[src/rtl/pio_osr_fifo.sv]
// pio_osr_fifo: PIO transmit path made of a TX FIFO feeding an output shift
// register with programmable direction, OUT width, autopull and PULL modes.
// State-machine side requests only act when the divider pulse is high.
module pio_osr_fifo #(
    parameter int DATA_W = 32,
    parameter int DEPTH  = 4,
    parameter int CNT_W  = $clog2(DATA_W + 1)
) (
    input  logic                       clk,
    input  logic                       reset,
    input  logic                       push,
    input  logic [DATA_W-1:0]          push_data,
    output logic                       full,
    output logic                       empty,
    output logic [$clog2(DEPTH+1)-1:0] level,
    input  logic                       pulse_en,
    input  logic                       shift_right,
    input  logic                       autopull,
    input  logic [CNT_W-1:0]           pull_thresh,
    input  logic                       out_en,
    input  logic [CNT_W-1:0]           out_cnt,
    output logic [DATA_W-1:0]          out_data,
    output logic                       out_valid,
    input  logic                       pull_en,
    input  logic                       pull_block,
    input  logic [DATA_W-1:0]          x_data,
    output logic                       stall,
    output logic [CNT_W-1:0]           osr_count,
    input  logic                       flag_clr,
    output logic                       tx_over,
    output logic                       tx_stall
);

    localparam int                AW       = $clog2(DEPTH);
    localparam logic [CNT_W-1:0]  FULL_CNT = CNT_W'(DATA_W);
    localparam logic [CNT_W:0]    FULL_SUM = (CNT_W + 1)'(DATA_W);

    logic [DATA_W-1:0] r_mem [DEPTH];
    logic [AW:0]       r_wr_ptr;
    logic [AW:0]       r_rd_ptr;
    logic [DATA_W-1:0] r_osr;
    logic [CNT_W-1:0]  r_osr_count;
    logic [DATA_W-1:0] r_out_data;
    logic              r_out_valid;
    logic              r_tx_over;
    logic              r_tx_stall;

    logic [DATA_W-1:0] w_head;
    logic [AW:0]       w_diff;
    logic [CNT_W-1:0]  w_n;
    logic [CNT_W-1:0]  w_t;
    logic              w_pull_req;
    logic              w_out_req;
    logic              w_exhausted;
    logic              w_pop;
    logic              w_push_acc;
    logic              w_over_set;
    logic              w_stall;
    logic              w_load_osr;
    logic              w_out_acc;
    logic [DATA_W-1:0] w_src;
    logic [CNT_W-1:0]  w_base;
    logic [CNT_W:0]    w_sum;
    logic [DATA_W-1:0] w_new_osr;
    logic [CNT_W-1:0]  w_new_cnt;
    logic [DATA_W-1:0] w_new_out;

    // The extra wrap bit on each pointer separates full from empty.
    assign w_head = r_mem[r_rd_ptr[AW-1:0]];
    assign w_diff = r_wr_ptr - r_rd_ptr;
    assign empty  = (r_wr_ptr == r_rd_ptr);
    assign full   = (r_wr_ptr[AW] != r_rd_ptr[AW]) &&
                    (r_wr_ptr[AW-1:0] == r_rd_ptr[AW-1:0]);
    assign level  = w_diff;

    // A zero count or threshold encodes a full word.
    assign w_n         = (out_cnt == '0) ? FULL_CNT : out_cnt;
    assign w_t         = (pull_thresh == '0) ? FULL_CNT : pull_thresh;
    assign w_exhausted = autopull && (r_osr_count >= w_t);
    assign w_pull_req  = pulse_en && pull_en;
    assign w_out_req   = pulse_en && out_en && !pull_en;

    // A full FIFO still takes a push when the head leaves on the same edge.
    assign w_push_acc = push && (!full || w_pop);
    assign w_over_set = push && full && !w_pop;

    // Decode PULL/OUT into OSR, counter, FIFO-pop and stall actions.
    always_comb begin
        w_pop      = 1'b0;
        w_stall    = 1'b0;
        w_load_osr = 1'b0;
        w_out_acc  = 1'b0;
        w_src      = r_osr;
        w_base     = r_osr_count;
        w_sum      = '0;
        w_new_osr  = r_osr;
        w_new_cnt  = r_osr_count;
        w_new_out  = r_out_data;
        if (w_pull_req) begin
            if (!(autopull && (r_osr_count < w_t))) begin
                if (!empty) begin
                    w_new_osr  = w_head;
                    w_new_cnt  = '0;
                    w_load_osr = 1'b1;
                    w_pop      = 1'b1;
                end else if (pull_block) begin
                    w_stall = 1'b1;
                end else begin
                    w_new_osr  = x_data;
                    w_new_cnt  = '0;
                    w_load_osr = 1'b1;
                end
            end
        end else if (w_out_req) begin
            if (w_exhausted && empty) begin
                w_stall = 1'b1;
            end else begin
                if (w_exhausted) begin
                    w_src  = w_head;
                    w_base = '0;
                    w_pop  = 1'b1;
                end
                if (shift_right) begin
                    w_new_out = w_src & ({DATA_W{1'b1}} >> (FULL_CNT - w_n));
                    w_new_osr = w_src >> w_n;
                end else begin
                    w_new_out = w_src >> (FULL_CNT - w_n);
                    w_new_osr = w_src << w_n;
                end
                w_sum      = {1'b0, w_base} + {1'b0, w_n};
                w_new_cnt  = (w_sum > FULL_SUM) ? FULL_CNT : w_sum[CNT_W-1:0];
                w_load_osr = 1'b1;
                w_out_acc  = 1'b1;
            end
        end
    end

    // FIFO storage is not reset; the pointers alone define its contents.
    always_ff @(posedge clk) begin
        if (w_push_acc) begin
            r_mem[r_wr_ptr[AW-1:0]] <= push_data;
        end
    end

    // FIFO pointers advance on accepted pushes and pops.
    always_ff @(posedge clk or posedge reset) begin
        if (reset) begin
            r_wr_ptr <= '0;
            r_rd_ptr <= '0;
        end else begin
            if (w_push_acc) r_wr_ptr <= r_wr_ptr + 1'b1;
            if (w_pop)      r_rd_ptr <= r_rd_ptr + 1'b1;
        end
    end

    // OSR, consumed-bit counter and the registered OUT result.
    always_ff @(posedge clk or posedge reset) begin
        if (reset) begin
            r_osr       <= '0;
            r_osr_count <= FULL_CNT;
            r_out_data  <= '0;
            r_out_valid <= 1'b0;
        end else begin
            if (w_load_osr) begin
                r_osr       <= w_new_osr;
                r_osr_count <= w_new_cnt;
            end
            r_out_data  <= w_new_out;
            r_out_valid <= w_out_acc;
        end
    end

    // Sticky flags; a new event beats a simultaneous clear.
    always_ff @(posedge clk or posedge reset) begin
        if (reset) begin
            r_tx_over  <= 1'b0;
            r_tx_stall <= 1'b0;
        end else begin
            r_tx_over  <= w_over_set || (r_tx_over && !flag_clr);
            r_tx_stall <= w_stall || (r_tx_stall && !flag_clr);
        end
    end

    assign stall     = w_stall;
    assign osr_count = r_osr_count;
    assign out_data  = r_out_data;
    assign out_valid = r_out_valid;
    assign tx_over   = r_tx_over;
    assign tx_stall  = r_tx_stall;

endmodule

[config.mk]
export PLATFORM = ihp-sg13g2
export DESIGN_NAME = pio_osr_fifo
export DESIGN_NICKNAME = d
export VERILOG_FILES = /design/src/rtl/pio_osr_fifo.sv
export SDC_FILE = /design/constraint.sdc
export NUM_CORES = 1
export LEC_CHECK = 0
export BUFFER_PORTS_ARGS = -buffer_cell sg13g2_buf_2
export CAP_MARGIN = 20
export CORE_AREA = 18 18 242 245
export DETAILED_ROUTE_END_ITERATION = 10
export DIE_AREA = 0 0 260 263
export GPL_ROUTABILITY_DRIVEN = 0
export PLACE_DENSITY = 0.91
export SETUP_SLACK_MARGIN = 0.1
export SYNTH_ARGS = -nofsm -noshare
export SYNTH_HDL_FRONTEND = slang
export SYNTH_SLANG_ARGS = --single-unit
[constraint.sdc]
create_clock -name clk -period 2.75 [get_ports clk]
set_clock_uncertainty 0.05 [all_clocks]
set_input_delay 0.55 -clock clk [delete_from_list [all_inputs] [get_ports clk]]
set_output_delay 0.55 -clock clk [all_outputs]
set_load 0.1 [all_outputs]
==> results of run 1 <==
layer usage:
metal / vias up / global-route usage (%) / routed length (µm) / part of all wire, %
Metal1: 7693 / - / - / -
Metal2: 8426 / 40.44 / 37780 / 40
Metal3: 2040 / 25.85 / 37890 / 40
Metal4: 303 / 5.660 / 16280 / 17
Metal5: - / 0.6640 / 2600 / 2.7
worst min-delay path, cell delays in order (launching register included):
cell and delay, ps:
dfrbpq_1 170, nand2_1 40, o21ai_1 40
what timing repair did:
| item | 4_1_cts | 5_1_grt |
|---|---|---|
| gates resized for setup | 0 | 6 |
| setup endpoints to repair | 0 | 38 |
| setup buffers | 0 | 4 |
worst max-delay path by stage:
stage	startpoint	slack, ps	end
final	pull_thresh[2]	110	r_osr[13]
after global routing	pull_thresh[2]	80	r_osr[13]
after CTS	pull_thresh[2]	170	r_osr[13]
after detailed placement	pull_thresh[2]	-90	r_osr[13]
after global placement	pull_thresh[3]	-40	r_osr[5]
after floorplan	r_rd_ptr[0]	130	stall
per-stage QoR:
step / total power [mW] / setup TNS (ps) / area, µm²
4_1_cts: 18.33 / 0 / 35070
6_report: 18.79 / 0 / 35130
5_1_grt: 19.26 / 0 / 35130
3_5_place_dp: 15.63 / -492.5 / 33680
2_1_floorplan: 13.13 / 0 / 32160
3_3_place_gp: 15.24 / -36.08 / 33680
final cells by class:
type	count	area share, %
inverter	68	1.054
timing repair buffer	464	11.63
tie	128	2.645
multi-input combinational	1335	51.83
clock inverter	1	0.01550
sequential	207	28.87
clock buffer	33	3.952
cells by family (layout without fill, tap and decap cells):
family,Yosys count,after routing
simple gates,527,527
other cells,1,128
compound gates,408,408
mux,386,386
xor+xnor,14,14
flops,207,207
buf+inv,351,566
flip-flops by register name, indices dropped and copies added (netlist names):
register and count:
r_rd_ptr 3, tx_stall 1, r_mem 128, r_osr 32
r_wr_ptr 3, tx_over 1, osr_count 6, out_valid 1
out_data 32
layout by cell type (no fill, tap or decap), types with 5 or more instances in the layout:
cell / instances
o21ai_1: 120
a21oi_1: 119
a21o_1: 13
mux4_1: 111
and3_1: 15
nor2b_1: 11
buf_2: 169
nor3_1: 46
nand2b_1: 41
mux2_1: 272
buf_4: 8
tiehi: 128
nor4_1: 8
nand2_1: 152
inv_1: 69
and2_1: 35
nand4_1: 22
or4_1: 5
or2_1: 18
a221oi_1: 70
xnor2_1: 11
buf_16: 30
dfrbpq_1: 207
buf_8: 22
nor2_1: 114
a22oi_1: 86
buf_1: 268
nand3_1: 49
power by group through the flow:
stage                     clock network, mW  logic [mW]  registers, mW
final                                  2.54        9.53           6.72
after global routing                   2.62        9.84           6.80
after CTS                              2.52        9.13           6.68
after detailed placement                  0        8.96           6.67
after global placement                    0        8.67           6.57
after floorplan                           0        6.45           6.68
==> results.md, run 1 <==
* # DRC at 0
* Main combinational cell family by area after synthesis: multiplexers
* 1st-iter DRT viols at between 2000 and 3000
* Vias in the first global route at about 18000
* Post-detail-place hpwl at 73400 µm
* Sw frac at around two fifths
* CTS Root Cell: buf_8
* Cell area power density at 535.0 nW/µm²
* Die area at approximately 68000 µm²
* Most numerous cell in the Yosys netlist: mux2_1
* Top area cells in the synthesized netlist: dfrbpq_1 (32%), mux2_1 (16%), mux4_1 (14%)
* Initial antenna violation count at 0
* Via-per-instance ratio at a little over 8
* Reg power frac at a little over a third
* Well tap count at 0
* Period utilisation layout at a little over nine tenths
* Min-delay src: out_data[27]
* H-tree depth at 2
* Hold Path Stages at 2
* CP peak stage delay at between 200 and 300 ps
* Area share of and/or/nand/nor cells after synthesis at between 10% and 20%
* NetSw at roughly 7.3 mW
* Fin cells at 2236
* Crit Path Category: input pin to flop
* Synthesized instance count at around 1900
* Setup WS post-layout at ~110 ps
* Nets@finish at between 2000 and 2500
* Worst-path clk slew at approximately 30 ps
* Status: finished clean
* Seq. cell area at between 10000 and 15000 µm²
* Post-Route WL at 94550 µm
* R2r worst-path depth at 10
* Leak Pwr at approximately 1200 nW
* Hold-fix buffers at CTS at 0
* Critical path cell sequence: buf_2 -> or4_1 -> o21ai_1 -> o21ai_1 -> o21ai_1 -> buf_8 -> buf_8 -> buf_2 -> mux2_2 -> a22oi_1 -> nand4_1 -> a221oi_1 -> o21ai_1 -> a21o_1
* Row count at between 50 and 60
* FMAX at approximately 380 MHz
* Largest area contributor in the netlist: dfrbpq_1
* YS warnings at 1
* CP most frequent cell: o21ai_1
* Worst-Skew Late Latency at 320 ps
* Total grt overflow at 0
* # IOs at 133
* Util after Layout at between 70% and 80%
* Die Ht at about 260 µm
* Largest delay share family, worst path: compound AO/OA/AOI/OAI gates
* N_diodes at 0
* Syn_area_per_cell at 16.49 µm²
* Startpoint Class: input pin
* Most frequent cells after synthesis: mux2_1 (274), dfrbpq_1 (207), buf_1 (190), nand2_1 (152), o21ai_1 (120)
* Seq/Total Area, Yosys at roughly 32%
* Top-area cell type share of the netlist area at around a third
* Area grow syn2layout at 12.45%
* Multi-input gate area at approximately 18000 µm²
* Setup violators final at 0
* Worst hold slack at between 200 and 250 ps
* Netlist Area Pre-Place at roughly 31000 µm²
* Relative slew slack at between 70% and 80%
* First-pass GRT wire length at 138100 µm
* CP max-delay cell: a221oi_1
* Core Region at between 40000 and 50000 µm²
* Slew @ Worst Pin at around 630 ps
* Gate power share at around 50%
* FF-to-FF setup slack at about 260 ps
* Number of max-cap violations at 0
* CP bufs+invs at 4
* Routed via count at between 15000 and 20000
* Ys flop type: dfrbpq_1
* Fillcell total at between 2000 and 2500
* TritonCTS Buffers at 31
* CP Data Required Time at slightly below 3000 ps
* Remaining antenna violation count at 0
* DRT Pass-1 Iters at 7
* Fraction of layout cells with a size suffix above 1 at a little over a tenth
* Initial Utilization at roughly 63%
* CP Max Fanout at 7
* Post-layout min period at 2637 ps
* Clock sinks at slightly above 200
* CP Depth at 14
* R2R Path End: r_osr[13]
* RSZ-0062 raised after global routing: yes
* Clock power share at between 10% and 20%
* Cells after DPL at 2198
* Number of synthesized register bits at 207
* Largest net degree at the start of global routing at 9
* Deepest clock path buffer count at 3
* FF-to-FF Start: r_rd_ptr[0]
* Synth cell types at 34
* Setup slack at placement at -92.22 ps
* Die X at around 260 µm
* Hold Path Class: flop to flop
* XOR/XNOR share of the synthesized area at less than 1%
* Endpoints failing hold at 0
* Pins over their fanout limit at 0
* Maximum vdd drop at around 19000 µV
* Post-synthesis compound-gate area fraction at a little over an eighth
* CTS tree: done
* IO Port Bufs at approximately 130
* Mux share of post-synthesis cell area at ~30%
* Fin. max-slew vios at 0
* Worst hold endpoint: out_data[27]
* Per-cell routed wire length at 42.28 µm
* Pint at ~11 mW
* GRT Total Usage at about 18%
* CP arrival at approximately 2800 ps
* Crit end category: flop
Power figures use the tool's default switching activity.
==> run 2: changes to the inputs <==
--- a/config.mk
+++ b/config.mk
@@ -11,7 +11,8 @@
 export DETAILED_ROUTE_END_ITERATION = 10
 export DIE_AREA = 0 0 260 263
 export GPL_ROUTABILITY_DRIVEN = 0
-export PLACE_DENSITY = 0.91
+export PLACE_DENSITY = 0.83
+export REMOVE_ABC_BUFFERS = 1
 export SETUP_SLACK_MARGIN = 0.1
 export SYNTH_ARGS = -nofsm -noshare
 export SYNTH_HDL_FRONTEND = slang
==> results.md, run 2 (synthesis gave the netlist of run 1 again) <==
* Status: finished clean
* IO Port Bufs at around 130
* Relative slew slack at about four fifths
* Endpoints failing hold at 0
* RSZ-0062 raised after global routing: yes
* Slew @ Worst Pin at between 500 and 600 ps
* Busiest grt layer: Metal2
* Post-layout min period at approximately 2700 ps
* Well tap count at 0
* Metal2 GRT Util at roughly 39%
* Via-per-instance ratio at around 7.9
* Cell area power density at approximately 530 nW/µm²
* FF-to-FF Start: r_rd_ptr[0]
* Clock sinks at 207
* Die Ht at ~260 µm
* Nets@finish at ~2400
* Worst-Skew Late Latency at between 300 and 400 ps
* Placed cell areas at 34280 µm²
* Max reg flops at 128
* Metal4 usage at under 10%
* Post-detail-place hpwl at 72970 µm
* Vias in the first global route at between 15000 and 20000
* Fillcell total at approximately 2200
* Hold Path Class: flop to flop
* Largest net degree at the start of global routing at 9
* Remaining antenna violation count at 0
* GRT Total Usage at roughly 17%
* Metal3 usage at about 26%
* Min-delay src: out_data[20]
* Total grt overflow at 0
* Core Region at 49890 µm²
* # DRC at 0
* Worst-path clk slew at ~30 ps
* Fraction of layout cells with a size suffix above 1 at a little under an eighth
* Number of max-cap violations at 0
* Fin. max-slew vios at 0
* Startpoint Class: input pin
* TritonCTS Buffers at 31
* Area grow syn2layout at 14.35%
* Die area at just under 70000 µm²
* Crit end category: flop
* FMAX at around 370 MHz
* Crit Path Category: input pin to flop
* Row count at ~60
* Post-route cell area at roughly 36000 µm²
* DRT Pass-1 Iters at 5
* N_diodes at 0
* Commonest non-fill, non-tap cell in the layout: buf_1
* Period utilisation layout at between 90% and 100%
* First-pass GRT wire length at between 100000 and 150000 µm
* Routed via count at approximately 18000
* # IOs at 133
* Initial Utilization at a little over three fifths
* Deepest clock path buffer count at 3
* Setup violators final at 0
* CP Max Fanout at 8
* Per-cell routed wire length at slightly above 40 µm
* CTS tree: done
* Die X at between 200 and 300 µm
* Commonest non-fill, non-tap cells in the layout: buf_1 (302), mux2_1 (273), dfrbpq_1 (206), buf_2 (183), nand2_1 (152)
* 1st-iter DRT viols at roughly 2200
* Util after Layout at 71.60%
* Pins over their fanout limit at 0
* CTS Root Cell: buf_8
* Hold-fix buffers at CTS at 0
* Maximum vdd drop at 13890 µV
* CP arrival at between 2000 and 3000 ps
* Leak Pwr at ~1100 nW
* H-tree depth at 2
* Initial antenna violation count at 0
* CP Data Required Time at between 2000 and 3000 ps
* Post-Route WL at slightly above 90000 µm
* Critical Path Start: pull_thresh[2]
-- run 2: cell types whose count changed in the layout (fill, tap and decap cells not counted), sizes merged --
cell | before | now
buf | 497 | 556
-- run 2: critical path, cell delays in order --
cell and delay [ps]:
buf_2 60, or4_1 230, o21ai_1 200, o21ai_1 120
o21ai_1 150, buf_8 140, buf_8 90, buf_8 90
buf_1 100, mux4_1 190, mux2_1 160, a22oi_1 100
nand4_1 240, a221oi_1 260, a221oi_1 140
-- run 2: repair_timing --
item                                    CTS  global route
hold endpoints to repair                  0             0
endpoints found under the setup margin    1             8
gates resized for setup                   1             4
cloned                                    0             0
setup buffers                             0             4
pin swaps                                 0             3
-- run 2: final timing paths --
| check | cells past startpoint | endpoint | slack [ps] |
|---|---|---|---|
| setup / recovery | 15 | r_osr[5] | 50 |
| hold / removal | 2 | out_data[20] | 230 |
| setup reg to reg | 9 | r_osr[5] | 200 |
| hold reg to reg | 2 | out_data[20] | 230 |
| max in group asynchronous | 5 | r_osr[15] | 1310 |
| min in group asynchronous | 2 | out_data[29] | 510 |
-- run 2: cell type report --
type,instances,area [µm²],area share [%]
tie cells,128,929.0,2.601
repair buffers,523,4699,13.16
clock buffers,33,1388,3.886
multi-input cells,1335,18190,50.91
flip-flops and latches,207,10140,28.39
clock inverters,1,5.443,0.01524
inverters,68,370.1,1.036
-- run 2: metrics by stage --
step                setup WS (ps)  setup TNS, ps  hold slack, ps  power, mW  cells
detailed placement         -108.9         -844.2           226.2      15.90   2257
global route                74.00              0           249.0      19.49   2295
CTS                         163.2              0           236.3      18.54   2291
global placement           -75.07         -346.1           222.4      15.60   2257
finish                      45.45              0           231.4      18.97   2295
floorplan                   -5430        -552000           218.4      13.03   1738
-- run 2: where the power goes --
group / switching, mW / internal, mW / total [mW]
Sequential: 0.754 / 5.94 / 6.69
Clock: 0.916 / 1.60 / 2.52
Combinational: 5.57 / 4.18 / 9.75
Total: 7.24 / 11.7 / 19.0
-- run 2: routing by layer --
| metal | vias up | wire length, µm |
|---|---|---|
| Metal1 | 7822 | - |
| Metal2 | 8209 | 36840 |
| Metal3 | 1893 | 37640 |
| Metal4 | 301 | 15170 |
| Metal5 | - | 3074 |
==> run 3: changes to the inputs <==
==> constraint.sdc (replaced) <==
create_clock -name clk -period 2.75 [get_ports clk]
set_clock_uncertainty 0.05 [all_clocks]
set_input_delay 0.4125 -clock clk [delete_from_list [all_inputs] [get_ports clk]]
set_output_delay 0.4125 -clock clk [all_outputs]
set_load 0.1 [all_outputs]
==> results.md, run 3 (synthesis gave the netlist of run 1 again) <==
* # DRC at 0
* 1st-iter DRT viols at roughly 2400
* Area grow syn2layout at 11.63%
* Fraction of layout cells with a size suffix above 1 at around a tenth
* Startpoint Class: input pin
* CP Max Fanout at 7
* Leak Pwr at between 1000 and 1500 nW
* Die Ht at ~260 µm
* Commonest non-fill, non-tap cell in the layout: mux2_1
* DRT Pass-1 Iters at 5
* Slew @ Worst Pin at roughly 570 ps
* Worst-path clk slew at 30 ps
* Die X at around 260 µm
* Well tap count at 0
* Hold-fix buffers at CTS at 0
* N_diodes at 0
* Fillcell total at 2231
* Initial Utilization at 62.62%
* Status: finished clean
* CP arrival at between 2000 and 3000 ps
* Largest net degree at the start of global routing at 9
* # IOs at approximately 130
* Total grt overflow at 0
* Fin. max-slew vios at 0
* First-pass GRT wire length at roughly 130000 µm
* GRT Total Usage at 16.85%
* CTS Root Cell: buf_8
* H-tree depth at 2
* FMAX at between 300 and 400 MHz
* Util after Layout at a little over two thirds
* Worst-Skew Late Latency at 320 ps
* Setup violators final at 0
* Core Region at about 50000 µm²
* Pins over their fanout limit at 0
* RSZ-0062 raised after global routing: yes
* Period utilisation layout at 94.47%
* Setup TNS at 0 ps
* Endpoints failing hold at 0
* Post-route cell area at 34870 µm²
* Hold Path Class: flop to flop
* Multi-input gate area at between 15000 and 20000 µm²
* Row count at 59
* Relative slew slack at between 70% and 80%
* Maximum vdd drop at around 9500 µV
* Routed via count at approximately 18000
* Deepest clock path buffer count at 3
* Crit end category: flop
* IO Port Bufs at 132
* Commonest non-fill, non-tap cells in the layout: mux2_1 (274), buf_1 (262), dfrbpq_1 (207), buf_2 (162), nand2_1 (152)
* Nets@finish at 2302
* Die area at approximately 68000 µm²
* Placed cell areas at between 30000 and 40000 µm²
* Number of max-cap violations at 0
* Seq. cell area at roughly 10000 µm²
* Post-Route WL at about 90000 µm
* Max reg flops at about 130
* Crit Path Category: input pin to flop
* Per-cell routed wire length at between 40 and 50 µm
* Cell area power density at 529.6 nW/µm²
* Initial antenna violation count at 0
* Power Total at between 15 and 20 mW
* Post-layout min period at 2598 ps
* TritonCTS Buffers at 31
* CP Data Required Time at 2840 ps
* CTS tree: done
* Clock sinks at approximately 210
* Via-per-instance ratio at approximately 8.1
* Remaining antenna violation count at 0
* Vias in the first global route at 17137
* Post-detail-place hpwl at approximately 70000 µm
## run 3: cell types whose count changed in the layout (fill, tap and decap cells not counted), sizes merged
cell,before,now
buf,556,478
## run 3: area by class of cell
| cell class | count | share of cell area, % |
|---|---|---|
| tie cells | 128 | 2.664 |
| multi-input cells | 1335 | 52.15 |
| clock inverters | 1 | 0.01561 |
| repair buffers | 445 | 11.05 |
| flip-flops and latches | 207 | 29.08 |
| clock buffers | 33 | 3.981 |
| inverters | 68 | 1.062 |
## run 3: worst max-delay path, stage by stage
cell	delay (ps)
buf_2	70
or4_1	220
o21ai_1	210
o21ai_1	120
o21ai_1	190
buf_8	150
buf_8	90
buf_1	130
mux4_1	250
mux2_1	180
mux2_1	160
a21oi_1	130
a21o_1	160
a221oi_1	210
## run 3: layer usage
metal / part of all wire, % / wire length [µm] / global-route usage [%] / vias to the layer above
Metal1: - / - / - / 7656
Metal2: 41 / 36760 / 39.20 / 8058
Metal3: 41 / 37330 / 25.67 / 1832
Metal4: 15 / 13930 / 4.210 / 311
Metal5: 2.5 / 2256 / 0.2996 / -
## run 3: final timing paths
path                                 from           end  slack (ps)  cells after the start
max                        pull_thresh[2]      r_osr[7]         150                     14
min in group asynchronous           reset  out_data[16]         390                      2
max in group asynchronous           reset  out_data[19]        1560                      5
max reg2reg                   r_rd_ptr[0]     r_osr[21]         240                     13
min reg2reg                  out_data[20]  out_data[20]         230                      2
min                          out_data[20]  out_data[20]         230                      2
## run 3: repair_timing
action	in CTS	in global routing
setup buffers	0	1
gates resized for setup	0	2
setup endpoints to repair	0	12
## run 3: per-stage QoR
stage | hold slack [ps] | std cells | setup slack [ps]
final | 231.5 | 2217 | 152.1
after global routing | 216.1 | 2217 | 65.93
after CTS | 215.2 | 2216 | 237.4
after detailed placement | 226.3 | 2182 | -51.87
after global placement | 221.8 | 2181 | 23.21
after floorplan | 218.4 | 1738 | -5293
## run 3: where the power goes
group          total (mW)  internal, mW  switching [mW]
clock                2.51          1.60           0.907
combinational        9.28          3.89            5.39
sequential           6.68          5.94           0.737
total                18.5          11.4            7.03
